`config.mk`:
```
export PLATFORM = asap7
export DESIGN_NAME = module_captura_operandos
export DESIGN_NICKNAME = d
export VERILOG_FILES = /design/src/rtl/module_captura_operandos_pkg.sv /design/src/rtl/module_bcd_shift.sv /design/src/rtl/module_captura_operandos.sv
export SDC_FILE = /design/constraint.sdc
export NUM_CORES = 1
export LEC_CHECK = 0
export BUFFER_PORTS_ARGS = -buffer_cell BUFx4_ASAP7_75t_R
export CAP_MARGIN = 25
export CORE_ASPECT_RATIO = 1.75
export CORE_MARGIN = 3
export CORE_UTILIZATION = 35
export CORNER = TC
export CTS_CLUSTER_SIZE = 24
export DETAILED_ROUTE_END_ITERATION = 7
export SYNTH_ARGS = -nofsm -noshare
export SYNTH_HDL_FRONTEND = slang
export SYNTH_SLANG_ARGS = --single-unit
```
`constraint.sdc`:
```
# times in ps, capacitances in fF
create_clock -name clk -period 563 [get_ports clk]
set_input_delay 168.9 -clock clk [delete_from_list [all_inputs] [get_ports clk]]
set_output_delay 168.9 -clock clk [all_outputs]
set_load 0.5 [all_outputs]
```
`src/rtl/module_captura_operandos_pkg.sv`:
```
// Shared types and key decoding for the keypad operand-capture path.
package pkg_teclado;

  typedef enum logic [1:0] {
    S_A,
    S_B,
    S_DONE
  } state_t;

  localparam logic [3:0] KEY_ENTER = 4'hE;
  localparam logic [3:0] KEY_CLEAR = 4'hF;

  function automatic logic is_digit(input logic [3:0] code);
    return (code <= 4'd9);
  endfunction

endpackage

```
`src/rtl/module_bcd_shift.sv`:
```
// One BCD operand register: shifts a new digit in at the LSD, counts digits, saturates at NDIG.
module module_bcd_shift #(
  parameter int NDIG = 3
) (
  input  logic                        clk,
  input  logic                        rst,
  input  logic                        clr,
  input  logic                        shift_en,
  input  logic [3:0]                  digit,
  output logic [4*NDIG-1:0]           value,
  output logic [$clog2(NDIG+1)-1:0]   count,
  output logic                        full
);

  localparam int CW = $clog2(NDIG + 1);

  logic [4*NDIG-1:0] w_shifted;

  // Built by shift-then-overwrite so the same code works for NDIG = 1.
  always_comb begin
    w_shifted      = value << 4;
    w_shifted[3:0] = digit;
  end

  assign full = (count == CW'(NDIG));

  always_ff @(posedge clk) begin
    if (rst || clr) begin
      value <= '0;
      count <= '0;
    end else if (shift_en && !full) begin
      value <= w_shifted;
      count <= count + 1'b1;
    end
  end

endmodule

```
`src/rtl/module_captura_operandos.sv`:
```
// Keypad operand capture: entry FSM, two BCD operand registers, display mux and pulses.
module module_captura_operandos
  import pkg_teclado::*;
#(
  parameter int NDIG = 3
) (
  input  logic                clk,
  input  logic                rst,
  input  logic [3:0]          key_code,
  input  logic                key_valid,
  output logic [4*NDIG-1:0]   op_a,
  output logic [4*NDIG-1:0]   op_b,
  output logic                operands_ready,
  output logic [4*NDIG-1:0]   disp_bcd,
  output logic [NDIG-1:0]     disp_en,
  output logic                sel_b,
  output logic                key_err
);

  localparam int CW = $clog2(NDIG + 1);

  state_t          r_state, w_state_n;
  logic [CW-1:0]   w_cnt_a, w_cnt_b, w_cnt_disp;
  logic            w_full_a, w_full_b;
  logic            w_shift_a, w_shift_b, w_clr_a, w_clr_b;
  logic            w_err_n, w_rdy_n;
  logic            w_digit, w_enter, w_clear, w_bad;

  assign w_digit = key_valid && is_digit(key_code);
  assign w_enter = key_valid && (key_code == KEY_ENTER);
  assign w_clear = key_valid && (key_code == KEY_CLEAR);
  assign w_bad   = key_valid && !is_digit(key_code)
                   && (key_code != KEY_ENTER) && (key_code != KEY_CLEAR);

  module_bcd_shift #(.NDIG(NDIG)) u_op_a (
    .clk      (clk),
    .rst      (rst),
    .clr      (w_clr_a),
    .shift_en (w_shift_a),
    .digit    (key_code),
    .value    (op_a),
    .count    (w_cnt_a),
    .full     (w_full_a)
  );

  module_bcd_shift #(.NDIG(NDIG)) u_op_b (
    .clk      (clk),
    .rst      (rst),
    .clr      (w_clr_b),
    .shift_en (w_shift_b),
    .digit    (key_code),
    .value    (op_b),
    .count    (w_cnt_b),
    .full     (w_full_b)
  );

  always_ff @(posedge clk) begin
    if (rst) begin
      r_state        <= S_A;
      key_err        <= 1'b0;
      operands_ready <= 1'b0;
    end else begin
      r_state        <= w_state_n;
      key_err        <= w_err_n;
      operands_ready <= w_rdy_n;
    end
  end

  always_comb begin
    w_state_n = r_state;
    w_shift_a = 1'b0;
    w_shift_b = 1'b0;
    w_clr_a   = 1'b0;
    w_clr_b   = 1'b0;
    w_err_n   = 1'b0;
    w_rdy_n   = 1'b0;
    if (w_clear) begin
      w_clr_a   = 1'b1;
      w_clr_b   = 1'b1;
      w_state_n = S_A;
    end else if (w_bad) begin
      w_err_n = 1'b1;
    end else begin
      case (r_state)
        S_A: begin
          if (w_digit) begin
            if (w_full_a) w_err_n = 1'b1;
            else          w_shift_a = 1'b1;
          end else if (w_enter) begin
            if (w_cnt_a != '0) begin
              w_state_n = S_B;
              w_clr_b   = 1'b1;
            end else begin
              w_err_n = 1'b1;
            end
          end
        end
        S_B: begin
          if (w_digit) begin
            if (w_full_b) w_err_n = 1'b1;
            else          w_shift_b = 1'b1;
          end else if (w_enter) begin
            if (w_cnt_b != '0) begin
              w_state_n = S_DONE;
              w_rdy_n   = 1'b1;
            end else begin
              w_err_n = 1'b1;
            end
          end
        end
        S_DONE: begin
          if (w_digit || w_enter) w_err_n = 1'b1;
        end
        default: w_state_n = S_A;
      endcase
    end
  end

  // Leading zeros blanked; digit 0 always lit even with an empty operand.
  always_comb begin
    sel_b      = (r_state != S_A);
    disp_bcd   = sel_b ? op_b : op_a;
    w_cnt_disp = sel_b ? w_cnt_b : w_cnt_a;
    disp_en    = '0;
    for (int unsigned i = 0; i < NDIG; i++) begin
      disp_en[i] = (i == 0) || (i < 32'(w_cnt_disp));
    end
  end

endmodule

```
==> results of run 1 <==
## cell type report
class / count / area, um2 / area share, %
clock buffers: 7 / 0.5978 / 1.949
inverters: 34 / 1.487 / 4.848
multi-input cells: 120 / 12.06 / 39.31
flip-flops and latches: 32 / 9.331 / 30.42
well taps: 78 / 2.274 / 7.414
tie cells: 1 / 0.04374 / 0.1426
repair buffers: 48 / 4.884 / 15.92
## per-stage QoR
step           power [mW]  hold WS [ps]
5_1_grt            0.1392         74.54
3_5_place_dp       0.1006         70.97
6_report           0.1347         70.01
3_3_place_gp       0.1005         70.99
4_1_cts            0.1359         70.06
2_1_floorplan     0.09027         69.50
## cells by family (layout without fill, tap and decap cells)
logic type	Yosys count	after routing	synth area share (%)
compound gates	59	59	27.04
xor+xnor	1	1	0.6611
buf+inv	48	89	11.66
flops	32	32	38.46
other cells	1	1	0.1803
simple gates	60	60	22.00
## worst max path at each step
stage                 from          endpoint  slack, ps
2_1_floorplan   r_state[1]        disp_en[2]        182
3_3_place_gp   key_code[1]   u_op_a.value[4]        152
3_5_place_dp   key_code[1]  u_op_a.value[10]        148
4_1_cts         r_state[1]       disp_bcd[0]        103
5_1_grt         r_state[1]       disp_bcd[8]         88
6_report        r_state[1]       disp_bcd[8]        105
## sequential cells by signal (all words and copies together) (netlist names)
signal	flops
u_op_b.value	12
r_state	2
operands_ready	1
key_err	1
u_op_b.count	2
u_op_a.value	12
u_op_a.count	2
## power by group
group	switching [mW]	leakage (nW)	internal, mW
registers	0.00197	7.09	0.0700
clock network	0.0220	0.614	0.0155
logic	0.0104	23.6	0.0148
## worst max-delay path, stage by stage, from the launching register on
cell,delay (ps)
DFFHQNx1,73
NAND2x1,40
BUFx3,56
NAND2x1,17
OA21x2,21
BUFx4,25
## per-layer routing
metal | vias up | track usage [%] | wire (um)
M3 | 82 | 7.484 | 303
M7 | - | 0 | 0
M2 | 901 | 6.370 | 222
M6 | 0 | 0 | 0
M5 | 0 | 1.662 | 35
M1 | 739 | - | -
M4 | 25 | 1.916 | 58
## cells in the mapped netlist
cell type / n / area [um2]
BUFx6f: 3 / 0.4374
OA21x2: 15 / 1.531
AOI21x1: 4 / 0.4666
OR4x1: 2 / 0.2041
NAND2x1: 41 / 3.587
BUFx3: 1 / 0.08748
AND3x1: 1 / 0.08748
OA211x2: 28 / 3.266
OAI21x1: 2 / 0.2333
AO32x1: 3 / 0.3499
AND2x2: 6 / 0.5249
BUFx4f: 2 / 0.2333
OA22x2: 1 / 0.1458
TIEHIx1: 1 / 0.04374
AND4x2: 1 / 0.1166
AND4x1: 2 / 0.2041
AO22x1: 1 / 0.1312
AO21x1: 5 / 0.4374
XNOR2x2: 1 / 0.1604
DFFHQNx1: 32 / 9.331
INVx1: 34 / 1.487
NOR2x1: 2 / 0.1750
OR2x2: 5 / 0.4374
BUFx2: 8 / 0.5832
==> impl_metrics.yaml, run 1 <==
drt:
  first_pass_iters: 2
  drt_iter0_markers: 34
  drc: 0
  drt_wl_total_um: 621
  routed_via_count: 1747
  route.antenna.remaining_nets: 0
  route.detailed.vias_per_inst: 5.459
  avgRoutedWirePerCell_um: 1.941
place:
  dpl.cell_count: 313
  place_ws_ps: 148.4
  globalplace.congestion: 0.5436
  placedInstanceArea_um2: 30.08
  detailed_place_hpwl_um: 509.9
  portBuffers: 47
worst_setup_path:
  arrival_ps: 289
  worstRegToRegCells: 6
  path_max_fanout: 27
  worst_r2r_endpoint: "u_op_b.count[1]"
  r2r_slack_ps: 265
  critical_path_required_ps: 394
  worstReg2RegStart: "r_state[1]"
  worstSetupEndpointType: "primary output"
  critical_path.startpoint_type: "flop"
  worst-setup-path-type: "reg2out"
final_layout:
  areaGrowthSynthToFinish_pct: 26.44
  fill_cells: 376
  layout.cells.most_common: "BUFx4"
  stdcell_area_um2: 30.68
  mostFrequentLayoutCells: "BUFx4 (47), NAND2x1 (41), INVx1 (34)"
  num-nets-final: 249
  final_layout_size_suffix_gt1_share_pct: 46.28
  final_cell_count_no_fill: 320
  final_core_utilization_pct: 46.51
  n_antenna_cell: 0
cts:
  cts-htree-levels: 2
  worst_skew_pair.late_latency_ps: 50
  clk_pin_slew_worst_setup_hold_paths_ps: 29
  numCtsBuffers: 5
  cts_setup_buffers: 0
  cts.repair.resized: 0
  clk_root_buffer_cell: "BUFx2"
  max-clock-path-buffers: 2
  clock_tree_from_tritoncts: "done"
  cts_num_sinks: 32
  postCtsHoldBufs: 0
synth:
  synth.net_count: 208
  synth.cell_area_um2: 24.26
  postSynthCellCount: 201
  yosysSeqAreaShare_pct: 38.46
  syn_avg_cell_area_um2: 0.1207
  synth_seq_cells: 32
  ys_warn_count: 1
  synth.distinct_cells: 24
timing:
  post-route-min-period_ps: 458.1
  setup_slack_ps: 104.9
  worst-slew-pin-transition_ps: 192.5
  final.period_utilization_pct: 81.37
  maxSlewHeadroom_pct: 39.85
  finalSetupTns_ps: 0
  final-max-slew-violation-count: 0
  grt_setup_unrepaired: "false"
  final.setup_skew_ps: 4.591
  maxClockFrequency_ghz: 2.183
  endpoints_failing_setup: 0
  finalHoldViolCount: 0
floorplanning:
  placeableCoreArea_um2: 65.96
  fp.dieH_um: 17.01
  io_pins: 49
  initial_util_pct: 36.78
  num_rows: 39
  floorplan.die.width_um: 12.29
  die_area_um2: 209.1
grt:
  globalRoute.totalOverflow: 0
  grt_pass1_vias: 1676
  grt_start_max_net_pins: 28
  total_global_routing_track_utilization_pct: 3.581
  grt_pass1_wl_um: 918
worst_hold_path:
  hold_path.class: "reg2reg"
  hold-path-endpoint: "u_op_b.count[1]"
  whs_path_depth: 1
  min_from: "u_op_b.count[1]"
run:
  drv_cap: 0
pwr:
  pleak_nw: 31.35
  ir_worst_vdd_mv: 0.9872
  power_density_nw_per_um2: 4391
outcome:
  run_status: "finished clean"
(Power assumes the default switching activity.)
==> run 2: changes to the inputs <==
==> constraint.sdc (replaced) <==
# times in ps, capacitances in fF
create_clock -name clk -period 406 [get_ports clk]
set_input_delay 121.8 -clock clk [delete_from_list [all_inputs] [get_ports clk]]
set_output_delay 121.8 -clock clk [all_outputs]
set_load 0.5 [all_outputs]
==> run 2 against run 1 <==
  * Total power up 39%
  * Worst setup slack got worse by 90 ps
  * Routed wire length fell by 0.81%
  * Sequential share of layout area is 0.14 points lower
  * Flip-flop and latch count did not move
  * Non-clock buffer count grew 1
  * Critical endpoint is now disp_bcd[11]
  * Die area is the same
  * Largest cell class unchanged
==> impl_metrics.yaml, run 2 (synthesis results as in run 1) <==
drt:
  route.antenna.remaining_nets: 0
  drt_iter0_markers: 30
  avgRoutedWirePerCell_um: 1.919
  routed_via_count: 1747
  route.detailed.vias_per_inst: 5.442
  drt_wl_total_um: 616
  drc: 0
  first_pass_iters: 3
grt:
  grt_start_max_net_pins: 28
  grt_pass1_vias: 1724
  globalRoute.totalOverflow: 0
  grt_pass1_wl_um: 917
  total_global_routing_track_utilization_pct: 3.564
final_layout:
  num-nets-final: 250
  mostFrequentLayoutCells: "BUFx4 (47), NAND2x1 (41), INVx1 (34)"
  stdcell_area_um2: 30.82
  final_layout_size_suffix_gt1_share_pct: 46.50
  final_cell_count_no_fill: 321
  final_core_utilization_pct: 46.73
  n_antenna_cell: 0
  areaGrowthSynthToFinish_pct: 27.04
  layout.cells.most_common: "BUFx4"
  largest_registers: "u_op_a.value (12), u_op_b.value (12)"
floorplanning:
  num_rows: 39
  fp.dieH_um: 17.01
  placeableCoreArea_um2: 65.96
  die_area_um2: 209.1
  floorplan.die.width_um: 12.29
  io_pins: 49
  initial_util_pct: 36.78
worst_setup_path:
  arrival_ps: 269
  worstRegToRegCells: 6
  path_max_fanout: 27
  worstSetupEndpointType: "primary output"
  worst-setup-path-type: "reg2out"
  critical_path_required_ps: 284
  critical_path.startpoint_type: "flop"
timing:
  endpoints_failing_setup: 0
  worst-slew-pin-transition_ps: 100.4
  maxSlewHeadroom_pct: 68.61
  post-route-min-period_ps: 390.9
  grt_setup_unrepaired: "false"
  post_route_worst_hold_slack_ps: 69.09
  finalHoldViolCount: 0
  final.period_utilization_pct: 96.29
  final-max-slew-violation-count: 0
  maxClockFrequency_ghz: 2.558
  setup_slack_ps: 15.06
  finalSetupTns_ps: 0
  final.setup_skew_ps: 4.480
cts:
  worst_skew_pair.late_latency_ps: 50
  clock_tree_from_tritoncts: "done"
  clk_root_buffer_cell: "BUFx2"
  clk_pin_slew_worst_setup_hold_paths_ps: 29
  max-clock-path-buffers: 2
  cts_num_sinks: 32
  numCtsBuffers: 5
  cts-htree-levels: 2
place:
  globalplace.congestion: 0.5351
  detailed_place_hpwl_um: 515.6
  dpl.cell_count: 314
  place_ws_ps: 53.74
  portBuffers: 47
  placedInstanceArea_um2: 30.17
worst_hold_path:
  hold_path.class: "reg2reg"
  whs_path_depth: 1
run:
  drv_cap: 0
pwr:
  total_power_mw: 0.1866
  pleak_nw: 31.66
  power_density_nw_per_um2: 6055
  ir_worst_vdd_mv: 1.668
outcome:
  run_status: "finished clean"
run 2: timing repair:
action,in CTS,in global routing
hold endpoints to repair,0,0
setup buffers,0,0
hold buffers,0,0
endpoints found under the setup margin,12,12
gates resized for setup,2,2
run 2: final timing paths:
kind | slack, ps | to | startpoint
hold / removal | 69 | u_op_b.count[1] | u_op_b.count[1]
hold reg to reg | 69 | u_op_b.count[1] | u_op_b.count[1]
setup reg to reg | 132 | u_op_b.count[1] | r_state[1]
setup / recovery | 15 | disp_bcd[11] | r_state[1]
run 2: layout make-up:
class	count	area, um2
clock buffer	7	0.5978
tap	78	2.274
timing repair buffer	49	5.030
sequential	32	9.331
multi-input combinational	120	12.06
fill	373	35.14
tie	1	0.04374
inverter	34	1.487
run 2: report_power, final:
group | switching, mW | internal [mW]
Combinational | 0.0145 | 0.0205
Clock | 0.0304 | 0.0215
Sequential | 0.00267 | 0.0970
Total | 0.0476 | 0.139
run 2: worst max-delay path: stages, from the launching register on:
cell and delay [ps]:
DFFHQNx1 74, NAND2x1 41, BUFx6f 41, NAND2x1 15
OA21x2 20, BUFx4 25
run 2: routing by layer:
layer	wire length [um]	GRT usage, %	share of wire [%]
M2	213	6.218	35
M3	310	7.700	50
M4	64	2.108	10
M5	27	1.256	4.4
M6	0	0	0
M7	0	0	0
==> run 3: changes to the inputs <==
--- a/config.mk
+++ b/config.mk
@@ -13,6 +13,7 @@
 export CORNER = TC
 export CTS_CLUSTER_SIZE = 24
 export DETAILED_ROUTE_END_ITERATION = 7
+export MAX_ROUTING_LAYER = M5
 export SYNTH_ARGS = -nofsm -noshare
 export SYNTH_HDL_FRONTEND = slang
 export SYNTH_SLANG_ARGS = --single-unit
==> run 3 against run 2 <==
  * First-iteration DRC count fell by 30%
  * Maximum frequency rose by 0.88%
  * Worst setup slack improved by 3.4 ps
  * Via count rose by 2.3%
  * Register-to-register slack improved by 3 ps
  * Flip-flop and latch count did not move
  * Utilization rose by 0.13 points
  * Routed wire length rose by 0.97%
  * Cell count rose by 0.31%
  * Sequential share of layout area fell by 0.086 points
  * Global-route usage rose by 1.1 points
  * Largest power group unchanged
==> impl_metrics.yaml, run 3 (synthesis results as in run 1) <==
grt:
  total_global_routing_track_utilization_pct: 4.631
  globalRoute.totalOverflow: 0
  grt_pass1_vias: 1736
  grt_pass1_wl_um: 923
  grt_start_max_net_pins: 28
drt:
  drt_iter0_markers: 21
  drt_wl_total_um: 622
  routed_via_count: 1787
  first_pass_iters: 2
  route.antenna.remaining_nets: 0
  avgRoutedWirePerCell_um: 1.932
  route.detailed.vias_per_inst: 5.550
  drc: 0
timing:
  setup_slack_ps: 18.46
  finalSetupTns_ps: 0
  finalHoldViolCount: 0
  grt_setup_unrepaired: "false"
  final.period_utilization_pct: 95.45
  final.setup_skew_ps: 3.880
  post-route-min-period_ps: 387.5
  final-max-slew-violation-count: 0
  maxSlewHeadroom_pct: 66.95
  worst-slew-pin-transition_ps: 105.7
  endpoints_failing_setup: 0
  maxClockFrequency_ghz: 2.580
place:
  detailed_place_hpwl_um: 512.3
  portBuffers: 47
  globalplace.congestion: 0.5766
  place_ws_ps: 55.04
outcome:
  run_status: "finished clean"
worst_setup_path:
  worst_r2r_endpoint: "u_op_b.count[1]"
  crit_family: "flip-flops"
  timing.critical_path.slowest_stage_cell: "DFFHQNx1"
  path_max_fanout: 27
  arrival_ps: 266
  worstReg2RegStart: "r_state[0]"
  setup.worst_path.start: "r_state[0]"
  count_of_cell_instances_traversed_by_the_critical_path: 5
  critical_path_required_ps: 284
  worst-setup-path-type: "reg2out"
  worstRegToRegCells: 6
  cp_common_cell: "NAND2x1"
  crit_buf_inv: 2
  r2r_slack_ps: 135
  slowest_delay_ps: 72
  critical_path.startpoint_type: "flop"
  crit_path_cell_trace: "NAND2x1, BUFx6f, NAND2x1, OA21x2, BUFx4"
  worstSetupEndpointType: "primary output"
cts:
  cts-htree-levels: 2
  clk_root_buffer_cell: "BUFx2"
  clock_tree_from_tritoncts: "done"
  worst_skew_pair.late_latency_ps: 50
  clk_pin_slew_worst_setup_hold_paths_ps: 29
  cts_num_sinks: 32
  max-clock-path-buffers: 2
  numCtsBuffers: 5
final_layout:
  final_core_utilization_pct: 46.86
  largest_registers: "u_op_a.value (12), u_op_b.value (12)"
  areaGrowthSynthToFinish_pct: 27.40
  layout.cells.most_common: "BUFx4"
  n_antenna_cell: 0
  num-nets-final: 251
  fill_cells: 410
  final_layout_size_suffix_gt1_share_pct: 46.72
  mostFrequentLayoutCells: "BUFx4 (47), NAND2x1 (41), INVx1 (34)"
floorplanning:
  fp.dieH_um: 17.01
  die_area_um2: 209.1
  io_pins: 49
  num_rows: 39
  initial_util_pct: 36.78
  placeableCoreArea_um2: 65.96
  floorplan.die.width_um: 12.29
pwr:
  cell_internal_pwr_mw: 0.1390
  clock_share_of_power_pct: 27.9
  power_density_nw_per_um2: 6048
  power.share.switching_pct: 25.61
  ir_worst_vdd_mv: 1.381
  combinationalPowerShare_pct: 18.8
  switching_power_of_the_nets_mw: 0.04789
  power.share.sequential_pct: 53.3
  pleak_nw: 31.87
worst_hold_path:
  min_from: "u_op_b.count[1]"
  hold_path.class: "reg2reg"
  whs_path_depth: 1
  hold-path-endpoint: "u_op_b.count[1]"
run:
  drv_cap: 0
run 3: final cells by class:
class                           count  area, um2  share of cell area [%]
Multi-Input combinational cell    120      12.06                   39.01
Tap cell                           78      2.274                   7.358
Inverter                           34      1.487                   4.811
Clock buffer                        7     0.5978                   1.934
Timing Repair Buffer               50      5.118                   16.56
Sequential cell                    32      9.331                   30.19
Tie cell                            1    0.04374                  0.1415
run 3: layer usage:
layer	wire (um)	track usage [%]	vias to the layer above	part of all wire (%)
M7	0	-	-	0
M6	0	-	0	0
M5	23	1.198	0	3.7
M4	57	1.782	25	9.2
M3	318	7.686	78	51
M2	222	6.514	941	36
M1	-	-	743	-
run 3: worst reg2reg max path, delay by kind of cell (launching register included):
| family | cells | stage delay (ps) |
|---|---|---|
| buf+inv | 2 | 62 |
| flops | 1 | 72 |
| simple gates | 1 | 39 |
| compound gates | 3 | 85 |
run 3: how the worst max path moves through the flow:
stage                   end  slack [ps]
6_report       disp_bcd[11]          18
5_1_grt        disp_bcd[11]           5
4_1_cts        disp_bcd[11]           4
3_5_place_dp   disp_bcd[11]          55
3_3_place_gp   disp_bcd[11]          54
2_1_floorplan    disp_en[2]          72
run 3: power by group through the flow:
stage	logic [mW]	clock network, mW	registers (mW)
2_1_floorplan	0.0217	0	0.103
3_5_place_dp	0.0358	0	0.104
4_1_cts	0.0359	0.0530	0.0997
3_3_place_gp	0.0357	0	0.104
6_report	0.0351	0.0521	0.0997
5_1_grt	0.0376	0.0557	0.0999
run 3: repair_timing:
item | CTS | global route
setup buffers | 0 | 1
resized for setup | 2 | 2
hold buffers | 0 | 0
setup endpoints to repair | 12 | 12
run 3: stage by stage:
stage | instance area [um2] | power (mW) | hold WS (ps) | std cells
floorplan | 24.26 | 0.1252 | 69.50 | 201
global placement | 30.17 | 0.1395 | 69.27 | 314
detailed placement | 30.17 | 0.1395 | 69.51 | 314
CTS | 30.79 | 0.1886 | 68.82 | 321
global route | 30.91 | 0.1931 | 70.32 | 322
finish | 30.91 | 0.1870 | 68.60 | 322
